===== src/rtl/alu_core_pkg.sv =====
// Shared op-code definitions for alu_core.
// Controllers and benches import this package rather than hard-coding codes.
// Codes 0xD-0xF are reserved and decode as NO_OP (hold).
package alu_core_pkg;

  localparam int unsigned OP_W = 4;

  localparam logic [OP_W-1:0] NO_OP  = 4'h0;
  localparam logic [OP_W-1:0] ADD_OP = 4'h1;
  localparam logic [OP_W-1:0] SUB_OP = 4'h2;
  localparam logic [OP_W-1:0] MUL_OP = 4'h3;
  localparam logic [OP_W-1:0] AND_OP = 4'h4;
  localparam logic [OP_W-1:0] OR_OP  = 4'h5;
  localparam logic [OP_W-1:0] XOR_OP = 4'h6;
  localparam logic [OP_W-1:0] ROL_OP = 4'h7;
  localparam logic [OP_W-1:0] ROR_OP = 4'h8;
  localparam logic [OP_W-1:0] LSL_OP = 4'h9;
  localparam logic [OP_W-1:0] LSR_OP = 4'hA;
  localparam logic [OP_W-1:0] ASR_OP = 4'hB;
  localparam logic [OP_W-1:0] NOT_OP = 4'hC;

endpackage


===== src/rtl/alu_core.sv =====
// Single-cycle registered ALU.
// Ports:
//   i_clk  - system clock, rising edge active
//   i_rst  - asynchronous active-high reset, clears o_data
//   i_op   - 4-bit operation code (see alu_core_pkg)
//   i_arg0 - first operand, WIDTH bits
//   i_arg1 - second operand, WIDTH bits
//   o_data - registered result, valid one clock after the op is presented
module alu_core
  import alu_core_pkg::*;
#(
  parameter int unsigned WIDTH = 8
) (
  input  logic             i_clk,
  input  logic             i_rst,
  input  logic [OP_W-1:0]  i_op,
  input  logic [WIDTH-1:0] i_arg0,
  input  logic [WIDTH-1:0] i_arg1,
  output logic [WIDTH-1:0] o_data
);

  logic [WIDTH-1:0] data_q;
  logic [WIDTH-1:0] data_d;

  // Result mux; all arithmetic truncates to WIDTH bits (carry/overflow dropped).
  always_comb begin
    data_d = data_q;
    case (i_op)
      ADD_OP:  data_d = i_arg0 + i_arg1;
      SUB_OP:  data_d = i_arg0 - i_arg1;
      MUL_OP:  data_d = i_arg0 * i_arg1;
      AND_OP:  data_d = i_arg0 & i_arg1;
      OR_OP:   data_d = i_arg0 | i_arg1;
      XOR_OP:  data_d = i_arg0 ^ i_arg1;
      ROL_OP:  data_d = {i_arg0[WIDTH-2:0], i_arg0[WIDTH-1]};
      ROR_OP:  data_d = {i_arg0[0], i_arg0[WIDTH-1:1]};
      LSL_OP:  data_d = {i_arg0[WIDTH-2:0], 1'b0};
      LSR_OP:  data_d = {1'b0, i_arg0[WIDTH-1:1]};
      ASR_OP:  data_d = {i_arg0[WIDTH-1], i_arg0[WIDTH-1:1]};
      NOT_OP:  data_d = ~i_arg0;
      // NO_OP and reserved codes hold the previous result.
      default: data_d = data_q;
    endcase
  end

  always_ff @(posedge i_clk or posedge i_rst) begin
    if (i_rst) begin
      data_q <= '0;
    end else begin
      data_q <= data_d;
    end
  end

  assign o_data = data_q;

endmodule


===== config.mk =====
export PLATFORM = asap7
export DESIGN_NAME = alu_core
export DESIGN_NICKNAME = d
export VERILOG_FILES = /design/src/rtl/alu_core_pkg.sv /design/src/rtl/alu_core.sv
export SDC_FILE = /design/constraint.sdc
export NUM_CORES = 1
export LEC_CHECK = 0
export ABC_AREA = 1
export BUFFER_PORTS_ARGS = -buffer_cell BUFx2_ASAP7_75t_R
export CELL_PAD_IN_SITES_DETAIL_PLACEMENT = 0
export CELL_PAD_IN_SITES_GLOBAL_PLACEMENT = 1
export CORE_ASPECT_RATIO = 1.25
export CORE_MARGIN = 2
export CORE_UTILIZATION = 40
export CORNER = TC
export CTS_CLUSTER_SIZE = 16
export DETAILED_ROUTE_END_ITERATION = 10
export GPL_TIMING_DRIVEN = 1
export PLACE_DENSITY = 0.72
export SLEW_MARGIN = 5
export SYNTH_ARGS = -nofsm -noshare
export SYNTH_HDL_FRONTEND = slang
export SYNTH_SLANG_ARGS = --single-unit

===== constraint.sdc =====
# times in ps, capacitances in fF
create_clock -name i_clk -period 1540 [get_ports i_clk]
set_input_delay 231 -clock i_clk [delete_from_list [all_inputs] [get_ports i_clk]]
set_output_delay 231 -clock i_clk [all_outputs]
set_load 1 [all_outputs]

# ---- Word-level counts from Yosys, hierarchy flattened
# Cells that the tools add are included.
dict set report totals {
  ff_bits 8
  latch_bits 0
  ramBits 0
  romBits 0
  inputBits 22
  out_inout_bits 8
  wordCells 22
  mem_count 0
}
dict set report op_classes {
  addsub 2
  mul 1
  n_div 0
  magnitude_cmp 0
  n_eq_ne 12
  shift 0
  n_mux 1
  bitwise 4
  n_reduce_logical 1
}
# operator count
set ops {}
lappend ops {{$pmux 8 s12} 1}
lappend ops {{$eq 4x4->1 const B} 5}
lappend ops {{$eq 4x3->1 const B} 4}
lappend ops {{$reduce_bool 12->1} 1}
lappend ops {{$add 8x8->8} 1}
lappend ops {{$and 8x8->8} 1}
lappend ops {{$eq 4x2->1 const B} 2}
lappend ops {{$mul 8x8->8} 1}
lappend ops {{$not 8->8} 1}
lappend ops {{$or 8x8->8} 1}
lappend ops {{$sub 8x8->8} 1}
lappend ops {{$xor 8x8->8} 1}
lappend ops {{$eq 4x1->1 const B} 1}

# ---- Depth between registers and ports, before layout
# Gate-level depths: netlist of run 1.
dict set report logic_depth {
  ltp_word 2
  depth_mapped 17
  mapped_depth_nobuf 16
}

# ---- Worst setup path after synthesis of run 1
# OpenSTA, ideal clock, no wires.
dict set report synth_timing {
  kind {input to register}
  start {input port i_arg1[3]}
  end {register data_q[7], in the netlist o_data[7]}
  setup_ps 24.7
  t_arrival_ps 673.9
  required_ps 1515.3
  setup_slack_ps 841.4
  cell_stages 16
  path_buffers 1
  path_cell_list {BUFx2 AND2x2 INVx1 FAx1 XOR2x2 FAx1 INVx1 FAx1 INVx1 AOI22x1 AO21x1 XOR2x2 XOR2x1 AOI21x1 AOI21x1 OAI21x1}
}
dict set report synth_via {
  elab_chain_cells 2
  elab_cells_between_ends 4
  cone_classes {2 x add/sub; 1 x mul; 1 x mux}
}
# element line_no
set synth_rtl {}
lappend synth_rtl {{start: declaration} alu_core.sv:18} ;# input logic [WIDTH-1:0] i_arg1,
lappend synth_rtl {{$mul 8x8->8, or another cell as far along} alu_core.sv:31} ;# MUL_OP: data_d = i_arg0 * i_arg1;
lappend synth_rtl {{$pmux 8 s12 (*)} alu_core.sv:28} ;# case (i_op)
lappend synth_rtl {{end signal: assignment} alu_core.sv:50} ;# data_q <= data_d;
lappend synth_rtl {{end: declaration} alu_core.sv:22} ;# logic [WIDTH-1:0] data_q;
# Mark *: on every way between the ends. The rest lies on a longest branch, timed or not.
# A chain may end at the register's enable or synchronous reset.

# ---- Worst setup path in the final report of run 1
dict set report layout_timing {
  start {input port i_arg0[1]}
  end {register data_q[7], in the netlist o_data[7]}
}
dict set report layout_via {
  elab_chain_cells 2
  elab_cells_between_ends 4
  cone_classes {2 x add/sub; 1 x mul; 1 x mux}
}
# element line_no
set layout_rtl {}
lappend layout_rtl {{start: declaration} alu_core.sv:17} ;# input logic [WIDTH-1:0] i_arg0,
lappend layout_rtl {{$mul 8x8->8, or another cell as far along} alu_core.sv:31}
lappend layout_rtl {{$pmux 8 s12 (*)} alu_core.sv:28}
# Marks and branches as above.

==> impl_metrics.json, run 1 <==
{
  "grt_start_max_net_pins": 14,
  "synth_cells": 305,
  "synth_warnings": 1,
  "crit_arrival_ps": 723,
  "ctsHtreeMaxLevel": 1,
  "yosys.area.top_type_share": 0.1172,
  "dp_hpwl_um": 634.6,
  "cts_tree": "done",
  "ys_top_cells_by_area": "XOR2x2 (12%), FAx1 (9.5%), DFFASRHQNx1 (8.9%)",
  "cts_resized": 0,
  "ir_drop_uv": 257.7,
  "status": "complete, no violations",
  "synth_seq_cells": 8,
  "numPlacedInstances": 399,
  "largest_register_ffs": 8,
  "drt_iter0_drc": 39,
  "ys_types": 37,
  "clockRootBuffer": "BUFx2",
  "rows": 37,
  "cts_num_sinks": 8,
  "clockBufferDepth": 2,
  "die-area_sq_um": 175.9,
  "wire_per_inst_um": 1.866,
  "place_congestion": 0.5848,
  "worst_pin_slew_ps": 140.2,
  "setup_viol": 0,
  "die_h_um": 14.34,
  "initial_utilization": 0.4171,
  "clk_latency_ps": 37,
  "postCtsSetupBuffers": 0,
  "overflow": 0,
  "worstPathMaxFanout": 13,
  "ant_nets": 0,
  "layout_commonest_cell": "INVx1",
  "ys_seq_area_frac": 0.08866,
  "synth-main-ff-cell": "DFFASRHQNx1",
  "cp-start-kind": "primary input",
  "drv_cap": 0,
  "fmax_ghz": 1.419,
  "fin_cells": 402,
  "clk_pin_slew_worst_paths_ps": 14,
  "hold_buffers": 0,
  "ios": 30,
  "hold_path.class": "reg -> reg",
  "grt_pass1_wl_um": 1203,
  "num_antenna_cells": 0,
  "hold_viol": 0,
  "slew_violations": 0,
  "layout-drive-gt1-share": 0.3201,
  "period_share": 0.4577,
  "wl_um": 750,
  "endpoint_kind": "register",
  "cts_inserted_buffers": 3,
  "critPathKind": "in -> reg",
  "setup_tns_ps": 0,
  "rsz0062_at_grt": "no",
  "viasPerCell": 6.371,
  "synth_area_sq_um": 34.21,
  "track_usage": 0.05221,
  "powerDensity_mw_per_mm2": 1390,
  "core_sq_um": 82.00,
  "m2_length_um": 266,
  "io_buffers": 29,
  "vias": 2561,
  "wl_m4_um": 56,
  "grt_pass1_vias": 2443,
  "period_needed_ps": 704.9,
  "cp.required_ps": 1558,
  "fin_skew_ps": 0,
  "area_growth_syn_to_layout_pct": 9.164,
  "drtPass1Iterations": 2,
  "nets": 368,
  "synth.avg_cell_area_sq_um": 0.1121,
  "die_w_um": 12.27,
  "slew_headroom": 0.5619,
  "async_reset_ff_frac": 1.000,
  "synth_area_leader_cell": "XOR2x2",
  "m3_length_um": 403,
  "leakagePower_uw": 0.02574,
  "final_cell_mix": "INVx1 (52), NAND2x1 (34), BUFx2 (32), XOR2x2 (25), NOR2x1 (24)",
  "route.detailed.drc": 0
}
## final timing paths
| path | cells past startpoint | slack (ps) | startpoint | endpoint |
|---|---|---|---|---|
| worst max-delay path | 14 | 835 | i_arg0[1] | o_data[7]$_DFFE_PP0P_ |
| worst min-delay path | 1 | 55 | o_data[4]$_DFFE_PP0P_ | o_data[4]$_DFFE_PP0P_ |
| worst max register to register | 3 | 1419 | o_data[5]$_DFFE_PP0P_ | o_data[5]$_DFFE_PP0P_ |
| worst min register to register | 1 | 55 | o_data[4]$_DFFE_PP0P_ | o_data[4]$_DFFE_PP0P_ |
| max in group asynchronous | 2 | 1318 | i_rst | o_data[3]$_DFFE_PP0P_ |
| min in group asynchronous | 2 | 205 | i_rst | o_data[7]$_DFFE_PP0P_ |
## synth_stat cells, types with 2 or more instances
library cell / number
AO221x1: 4
AOI21x1: 7
XNOR2x2: 7
AO22x1: 8
OR3x1: 6
BUFx3: 3
AND3x1: 11
AOI22x1: 7
OAI21x1: 9
XOR2x2: 25
NOR2x1: 24
BUFx6f: 3
OA21x2: 8
AO21x1: 14
DFFASRHQNx1: 8
NAND2x1: 34
BUFx2: 8
AND2x2: 21
XOR2x1: 5
AND4x1: 2
MAJx2: 4
AO32x1: 2
FAx1: 16
NAND2x2: 5
INVx1: 52
## per-stage QoR
step / cell area [sq um] / hold slack [ps] / power, uW / setup slack, ps / util
floorplan: 34.51 / 54.75 / 43.37 / 841.4 / -
global route: 37.34 / 58.83 / 54.49 / 812.8 / 0.4554
CTS: 37.34 / 56.30 / 52.27 / 834.1 / 0.4554
global placement: 37.12 / 56.52 / 48.12 / 795.4 / 0.4527
finish: 37.34 / 55.50 / 51.90 / 835.1 / 0.4554
detailed placement: 37.12 / 56.80 / 48.33 / 789.4 / 0.4527
## cell type report
type / instances / area [sq um]
tie: 8 / 0.3499
clock buffer: 3 / 0.2187
fill: 483 / 44.66
timing repair buffer: 29 / 2.114
inverter: 52 / 2.274
sequential: 8 / 3.033
tap: 74 / 2.158
multi-input combinational: 228 / 27.19
## kinds of logic after synthesis
| family | count (synthesis) | synth area share |
|---|---|---|
| XOR/XNOR | 38 | 0.1807 |
| AO/OA/AOI/OAI | 63 | 0.2174 |
| flip-flops | 8 | 0.08866 |
| adder cells (fa/ha/maj) | 20 | 0.1108 |
| other | 1 | 0.001279 |
| buffers and inverters | 68 | 0.1151 |
| AND/OR/NAND/NOR | 107 | 0.2860 |
## worst max-delay path, stage by stage
cell     delay, ps
BUFx2           42
AND2x2          41
MAJx2           33
FAx1            54
INVx1           20
XOR2x2          31
FAx1           110
OAI21x1         31
AO21x1          26
XOR2x2          32
XOR2x1          27
AOI21x1         14
AOI21x1         14
OAI21x1         13
## power breakdown
| group | internal (uW) | switching, uW |
|---|---|---|
| clock | 1.99 | 1.96 |
| combinational | 19.3 | 21.0 |
| sequential | 6.93 | 0.695 |
| total | 28.2 | 23.7 |
## per-layer routing
| metal | part of all wire | global-route usage |
|---|---|---|
| M7 | 0 | 0 |
| M6 | 0 | 0 |
| M5 | 0.032 | 0.01357 |
| M4 | 0.075 | 0.01087 |
| M3 | 0.54 | 0.1157 |
| M2 | 0.35 | 0.1101 |
(Power assumes the default switching activity.)
==> run 2, diff against run 1 <==
==> constraint.sdc (replaced) <==
# times in ps, capacitances in fF
create_clock -name i_clk -period 685 [get_ports i_clk]
set_input_delay 102.75 -clock i_clk [delete_from_list [all_inputs] [get_ports i_clk]]
set_output_delay 102.75 -clock i_clk [all_outputs]
set_load 1 [all_outputs]
==> run 2 against run 1 <==
  * Power rose by 130%
  * Non-clock buffer count did not move
  * Global-route usage barely moved
  * Cell count did not move
  * Count of clock-buffer cells in the layout did not move
  * Design area did not move
  * Register-to-register slack got worse by 850 ps
  * Sequential share of layout area did not move
  * First-iteration DRC count rose by 5.1%
  * Sequential power rose by 120%
  * Critical endpoint unchanged
  * Largest cell class unchanged
  * Highest routed layer unchanged
==> impl_metrics.json, run 2 (synthesized netlist as in run 1, its figures left out) <==
{
  "overflow": 0,
  "crit_start": "i_arg0[3]",
  "cts_resized": 0,
  "numPlacedInstances": 399,
  "hold_viol": 0,
  "die_h_um": 14.34,
  "slew_headroom": 0.5576,
  "drt_iter0_drc": 41,
  "setup_viol": 0,
  "clk_pin_slew_worst_paths_ps": 14,
  "cp-start-kind": "primary input",
  "endpoint_kind": "register",
  "fin_skew_ps": 0,
  "period_share": 0.8520,
  "layout-drive-gt1-share": 0.3201,
  "drtPass1Iterations": 3,
  "wl_um": 751,
  "clockBufferDepth": 2,
  "cts_num_sinks": 8,
  "worstPathMaxFanout": 9,
  "r2r_slack_ps": 564,
  "ir_drop_uv": 677.7,
  "final_util": 0.4554,
  "grt_pass1_vias": 2439,
  "hold_depth": 1,
  "period_needed_ps": 583.6,
  "rows": 37,
  "vias": 2478,
  "worstHoldStart": "o_data[4]$_DFFE_PP0P_",
  "cts_tree": "done",
  "die-area_sq_um": 175.9,
  "layout_commonest_cell": "INVx1",
  "die_w_um": 12.27,
  "route.detailed.drc": 0,
  "num_antenna_cells": 0,
  "viasPerCell": 6.164,
  "worst_pin_slew_ps": 141.6,
  "dp_hpwl_um": 644.4,
  "final_cell_mix": "INVx1 (52), NAND2x1 (34), BUFx2 (32), XOR2x2 (25), NOR2x1 (24)",
  "fin_cells": 402,
  "hold_buffers": 0,
  "ios": 30,
  "hold_path.class": "reg -> reg",
  "io_buffers": 29,
  "final_area_sq_um": 37.34,
  "slew_violations": 0,
  "cp.required_ps": 703,
  "largest_register_ffs": 8,
  "postCtsSetupBuffers": 0,
  "wire_per_inst_um": 1.868,
  "nets": 368,
  "rsz0062_at_grt": "no",
  "status": "complete, no violations",
  "critPathKind": "in -> reg",
  "powerDensity_mw_per_mm2": 3127,
  "rr_endpoint": "o_data[5]$_DFFE_PP0P_",
  "fmax_ghz": 1.713,
  "clockRootBuffer": "BUFx2",
  "min_to": "o_data[4]$_DFFE_PP0P_",
  "leakagePower_uw": 0.02574,
  "area_growth_syn_to_layout_pct": 9.164,
  "power_uw": 116.8,
  "crit_arrival_ps": 602,
  "setup_tns_ps": 0,
  "track_usage": 0.05248,
  "grt_pass1_wl_um": 1208,
  "grt_start_max_net_pins": 14,
  "drv_cap": 0,
  "r2r_cells": 3,
  "initial_utilization": 0.4171,
  "placed_cell_area_sq_um": 37.12,
  "clk_latency_ps": 37,
  "core_sq_um": 82.00,
  "place_congestion": 0.5835,
  "ctsHtreeMaxLevel": 1,
  "cts_inserted_buffers": 3,
  "r2r-start": "o_data[5]$_DFFE_PP0P_",
  "ant_nets": 0
}
[run 2: cell counts in the layout (fill, tap and decap cells not counted)]
No cell type changed its count.
[run 2: cell type report]
cell class | instances | area (sq um)
Sequential cell | 8 | 3.033
Timing Repair Buffer | 29 | 2.114
Tie cell | 8 | 0.3499
Multi-Input combinational cell | 228 | 27.19
Clock buffer | 3 | 0.2187
Inverter | 52 | 2.274
Tap cell | 74 | 2.158
Fill cell | 475 | 44.66
[run 2: worst max-delay path: stages]
cell and delay (ps):
BUFx2 30, AND2x2 31, INVx1 17, FAx1 62, XOR2x2 48, FAx1 47, INVx1 21, FAx1 66
INVx1 31, AOI22x1 15, AO21x1 29, XOR2x2 32, XOR2x1 27, AOI21x1 14, AOI21x1 12, OAI21x1 13
[run 2: report_power, final]
part           internal [uW]  switching, uW
sequential              15.6           1.53
combinational           43.4           47.4
clock                   4.47           4.42
[run 2: stage by stage]
stage          hold slack (ps)  setup slack [ps]
2_1_floorplan            54.75             114.6
3_3_place_gp             56.42             63.85
3_5_place_dp             57.98             55.16
4_1_cts                  57.47             100.4
5_1_grt                  58.63             77.38
6_report                 56.69             101.4
[run 2: worst max-delay path by stage]
| stage | to | slack (ps) | cells after the start |
|---|---|---|---|
| 2_1_floorplan | o_data[7]$_DFFE_PP0P_ | 115 | 16 |
| 3_3_place_gp | o_data[7]$_DFFE_PP0P_ | 64 | 16 |
| 3_5_place_dp | o_data[7]$_DFFE_PP0P_ | 55 | 16 |
| 4_1_cts | o_data[7]$_DFFE_PP0P_ | 100 | 16 |
| 5_1_grt | o_data[7]$_DFFE_PP0P_ | 77 | 16 |
| 6_report | o_data[7]$_DFFE_PP0P_ | 101 | 16 |
[run 2: per-layer routing]
layer | track usage | vias up | routed length (um) | share of wire
M1 | - | 969 | - | -
M7 | 0 | - | 0 | 0
M3 | 0.1164 | 101 | 404 | 0.54
M6 | 0 | 0 | 0 | 0
M4 | 0.009062 | 20 | 47 | 0.063
M2 | 0.1132 | 1388 | 273 | 0.36
M5 | 0.01267 | 0 | 25 | 0.033
==> run 3, diff against run 2 <==
--- a/config.mk
+++ b/config.mk
@@ -16,7 +16,7 @@
 export CTS_CLUSTER_SIZE = 16
 export DETAILED_ROUTE_END_ITERATION = 10
 export GPL_TIMING_DRIVEN = 1
-export PLACE_DENSITY = 0.72
+export PLACE_DENSITY_LB_ADDON = 0.05
 export SLEW_MARGIN = 5
 export SYNTH_ARGS = -nofsm -noshare
 export SYNTH_HDL_FRONTEND = slang
==> run 3 against run 2 <==
  * Utilization rose by 0.11 points
  * Register-to-register slack about the same
  * Cell count is 0.25% higher
  * Count of clock-buffer cells in the layout did not move
  * Via count is 3.0% higher
  * Combinational power is essentially flat
  * Die area unchanged
  * Sequential cell count stayed put
  * Sequential power is essentially flat
  * Critical endpoint unchanged
==> impl_metrics.json, run 3 (synthesized netlist as in run 1, its figures left out) <==
{
  "status": "complete, no violations",
  "initial_utilization": 0.4171,
  "cts_tree": "done",
  "core_sq_um": 82.00,
  "slew_headroom": 0.5640,
  "drv_cap": 0,
  "clk_pin_slew_worst_paths_ps": 15,
  "worstHoldStart": "o_data[4]$_DFFE_PP0P_",
  "die_h_um": 14.34,
  "layout_commonest_cell": "INVx1",
  "rr_endpoint": "o_data[5]$_DFFE_PP0P_",
  "critPathTopFamily": "adder cells",
  "setup_tns_ps": 0,
  "cp-start-kind": "primary input",
  "ir_drop_uv": 581.5,
  "hold_viol": 0,
  "num_antenna_cells": 0,
  "placed_cell_area_sq_um": 37.21,
  "endpoint_kind": "register",
  "slew_violations": 0,
  "r2r_slack_ps": 564,
  "die_w_um": 12.27,
  "hold_path.class": "reg -> reg",
  "wl_um": 801,
  "whs_ps": 56.72,
  "critPathMaxStageDelay_ps": 68,
  "layout-drive-gt1-share": 0.3222,
  "hold_buffers": 0,
  "r2r_cells": 3,
  "fmax_ghz": 1.737,
  "setup_viol": 0,
  "crit_chain": "BUFx2, AND2x2, INVx1, FAx1, XOR2x2, FAx1, INVx1, FAx1, INVx1, AOI22x1, AO21x1, XOR2x2, XOR2x1, AOI21x1, AOI21x1, OAI21x1",
  "overflow": 0,
  "place_congestion": 0.5528,
  "grt_pass1_vias": 2433,
  "io_buffers": 29,
  "grt_pass1_wl_um": 1261,
  "ant_nets": 0,
  "grt_start_max_net_pins": 14,
  "fin_skew_ps": 0,
  "critPathKind": "in -> reg",
  "cts_num_sinks": 8,
  "period_share": 0.8406,
  "area_growth_syn_to_layout_pct": 9.419,
  "postCtsSetupBuffers": 0,
  "ios": 30,
  "clockRootBuffer": "BUFx2",
  "rows": 37,
  "cts_resized": 0,
  "wire_per_inst_um": 1.988,
  "worstPathMaxFanout": 9,
  "clk_latency_ps": 37,
  "period_needed_ps": 575.8,
  "cp_num_cells": 16,
  "cp.required_ps": 703,
  "crit_buf_inv": 4,
  "hold_depth": 1,
  "crit_arrival_ps": 594,
  "die-area_sq_um": 175.9,
  "viasPerCell": 6.335,
  "final_cell_mix": "INVx1 (52), NAND2x1 (34), BUFx2 (32), XOR2x2 (25), NOR2x1 (24)",
  "cts_inserted_buffers": 3,
  "powerDensity_mw_per_mm2": 3125,
  "rsz0062_at_grt": "no",
  "largest_register_ffs": 8,
  "cpMaxStageDelayCell": "FAx1",
  "nets": 369,
  "worst_pin_slew_ps": 139.5,
  "leakagePower_uw": 0.02584,
  "final_area_sq_um": 37.43,
  "ctsHtreeMaxLevel": 1,
  "clockBufferDepth": 2,
  "track_usage": 0.05520,
  "r2r-start": "o_data[5]$_DFFE_PP0P_",
  "vias": 2553,
  "drtPass1Iterations": 2,
  "dp_hpwl_um": 674.5,
  "route.detailed.drc": 0,
  "min_to": "o_data[4]$_DFFE_PP0P_",
  "drt_iter0_drc": 66
}
## run 3: cell types whose count changed in the layout (fill, tap and decap cells not counted)
cell	before	now
BUFx3	0	1
## run 3: worst max path at each step
| stage | to | slack [ps] | startpoint |
|---|---|---|---|
| after floorplan | o_data[7]$_DFFE_PP0P_ | 115 | i_arg1[3] |
| after global placement | o_data[7]$_DFFE_PP0P_ | 68 | i_arg0[3] |
| after detailed placement | o_data[7]$_DFFE_PP0P_ | 57 | i_arg0[3] |
| after CTS | o_data[7]$_DFFE_PP0P_ | 102 | i_arg0[3] |
| after global routing | o_data[7]$_DFFE_PP0P_ | 76 | i_arg0[3] |
| final | o_data[7]$_DFFE_PP0P_ | 109 | i_arg0[3] |
## run 3: area by class of cell
type	count	area, sq um
Clock buffer	3	0.2187
Tie cell	8	0.3499
Inverter	52	2.274
Multi-Input combinational cell	228	27.19
Timing Repair Buffer	30	2.202
Tap cell	74	2.158
Sequential cell	8	3.033
Fill cell	486	44.57
## run 3: report_power, final
part	switching (uW)	internal [uW]
Combinational	47.6	43.5
Sequential	1.48	15.6
Clock	4.37	4.46
Total	53.4	63.5
## run 3: per-stage QoR
step	util	instances	setup WS [ps]	power, uW
floorplan	-	312	114.6	97.46
global placement	0.4538	400	67.97	108.8
detailed placement	0.4538	400	57.11	109.2
CTS	0.4564	403	101.7	118.3
global route	0.4564	403	75.84	122.9
finish	0.4564	403	109.2	117.0
## run 3: metal layers
| layer | GRT usage | wire (um) |
|---|---|---|
| M4 | 0.009968 | 48 |
| M2 | 0.1214 | 301 |
| M6 | 0 | 0 |
| M3 | 0.1167 | 417 |
| M5 | 0.01787 | 33 |
| M7 | 0 | 0 |
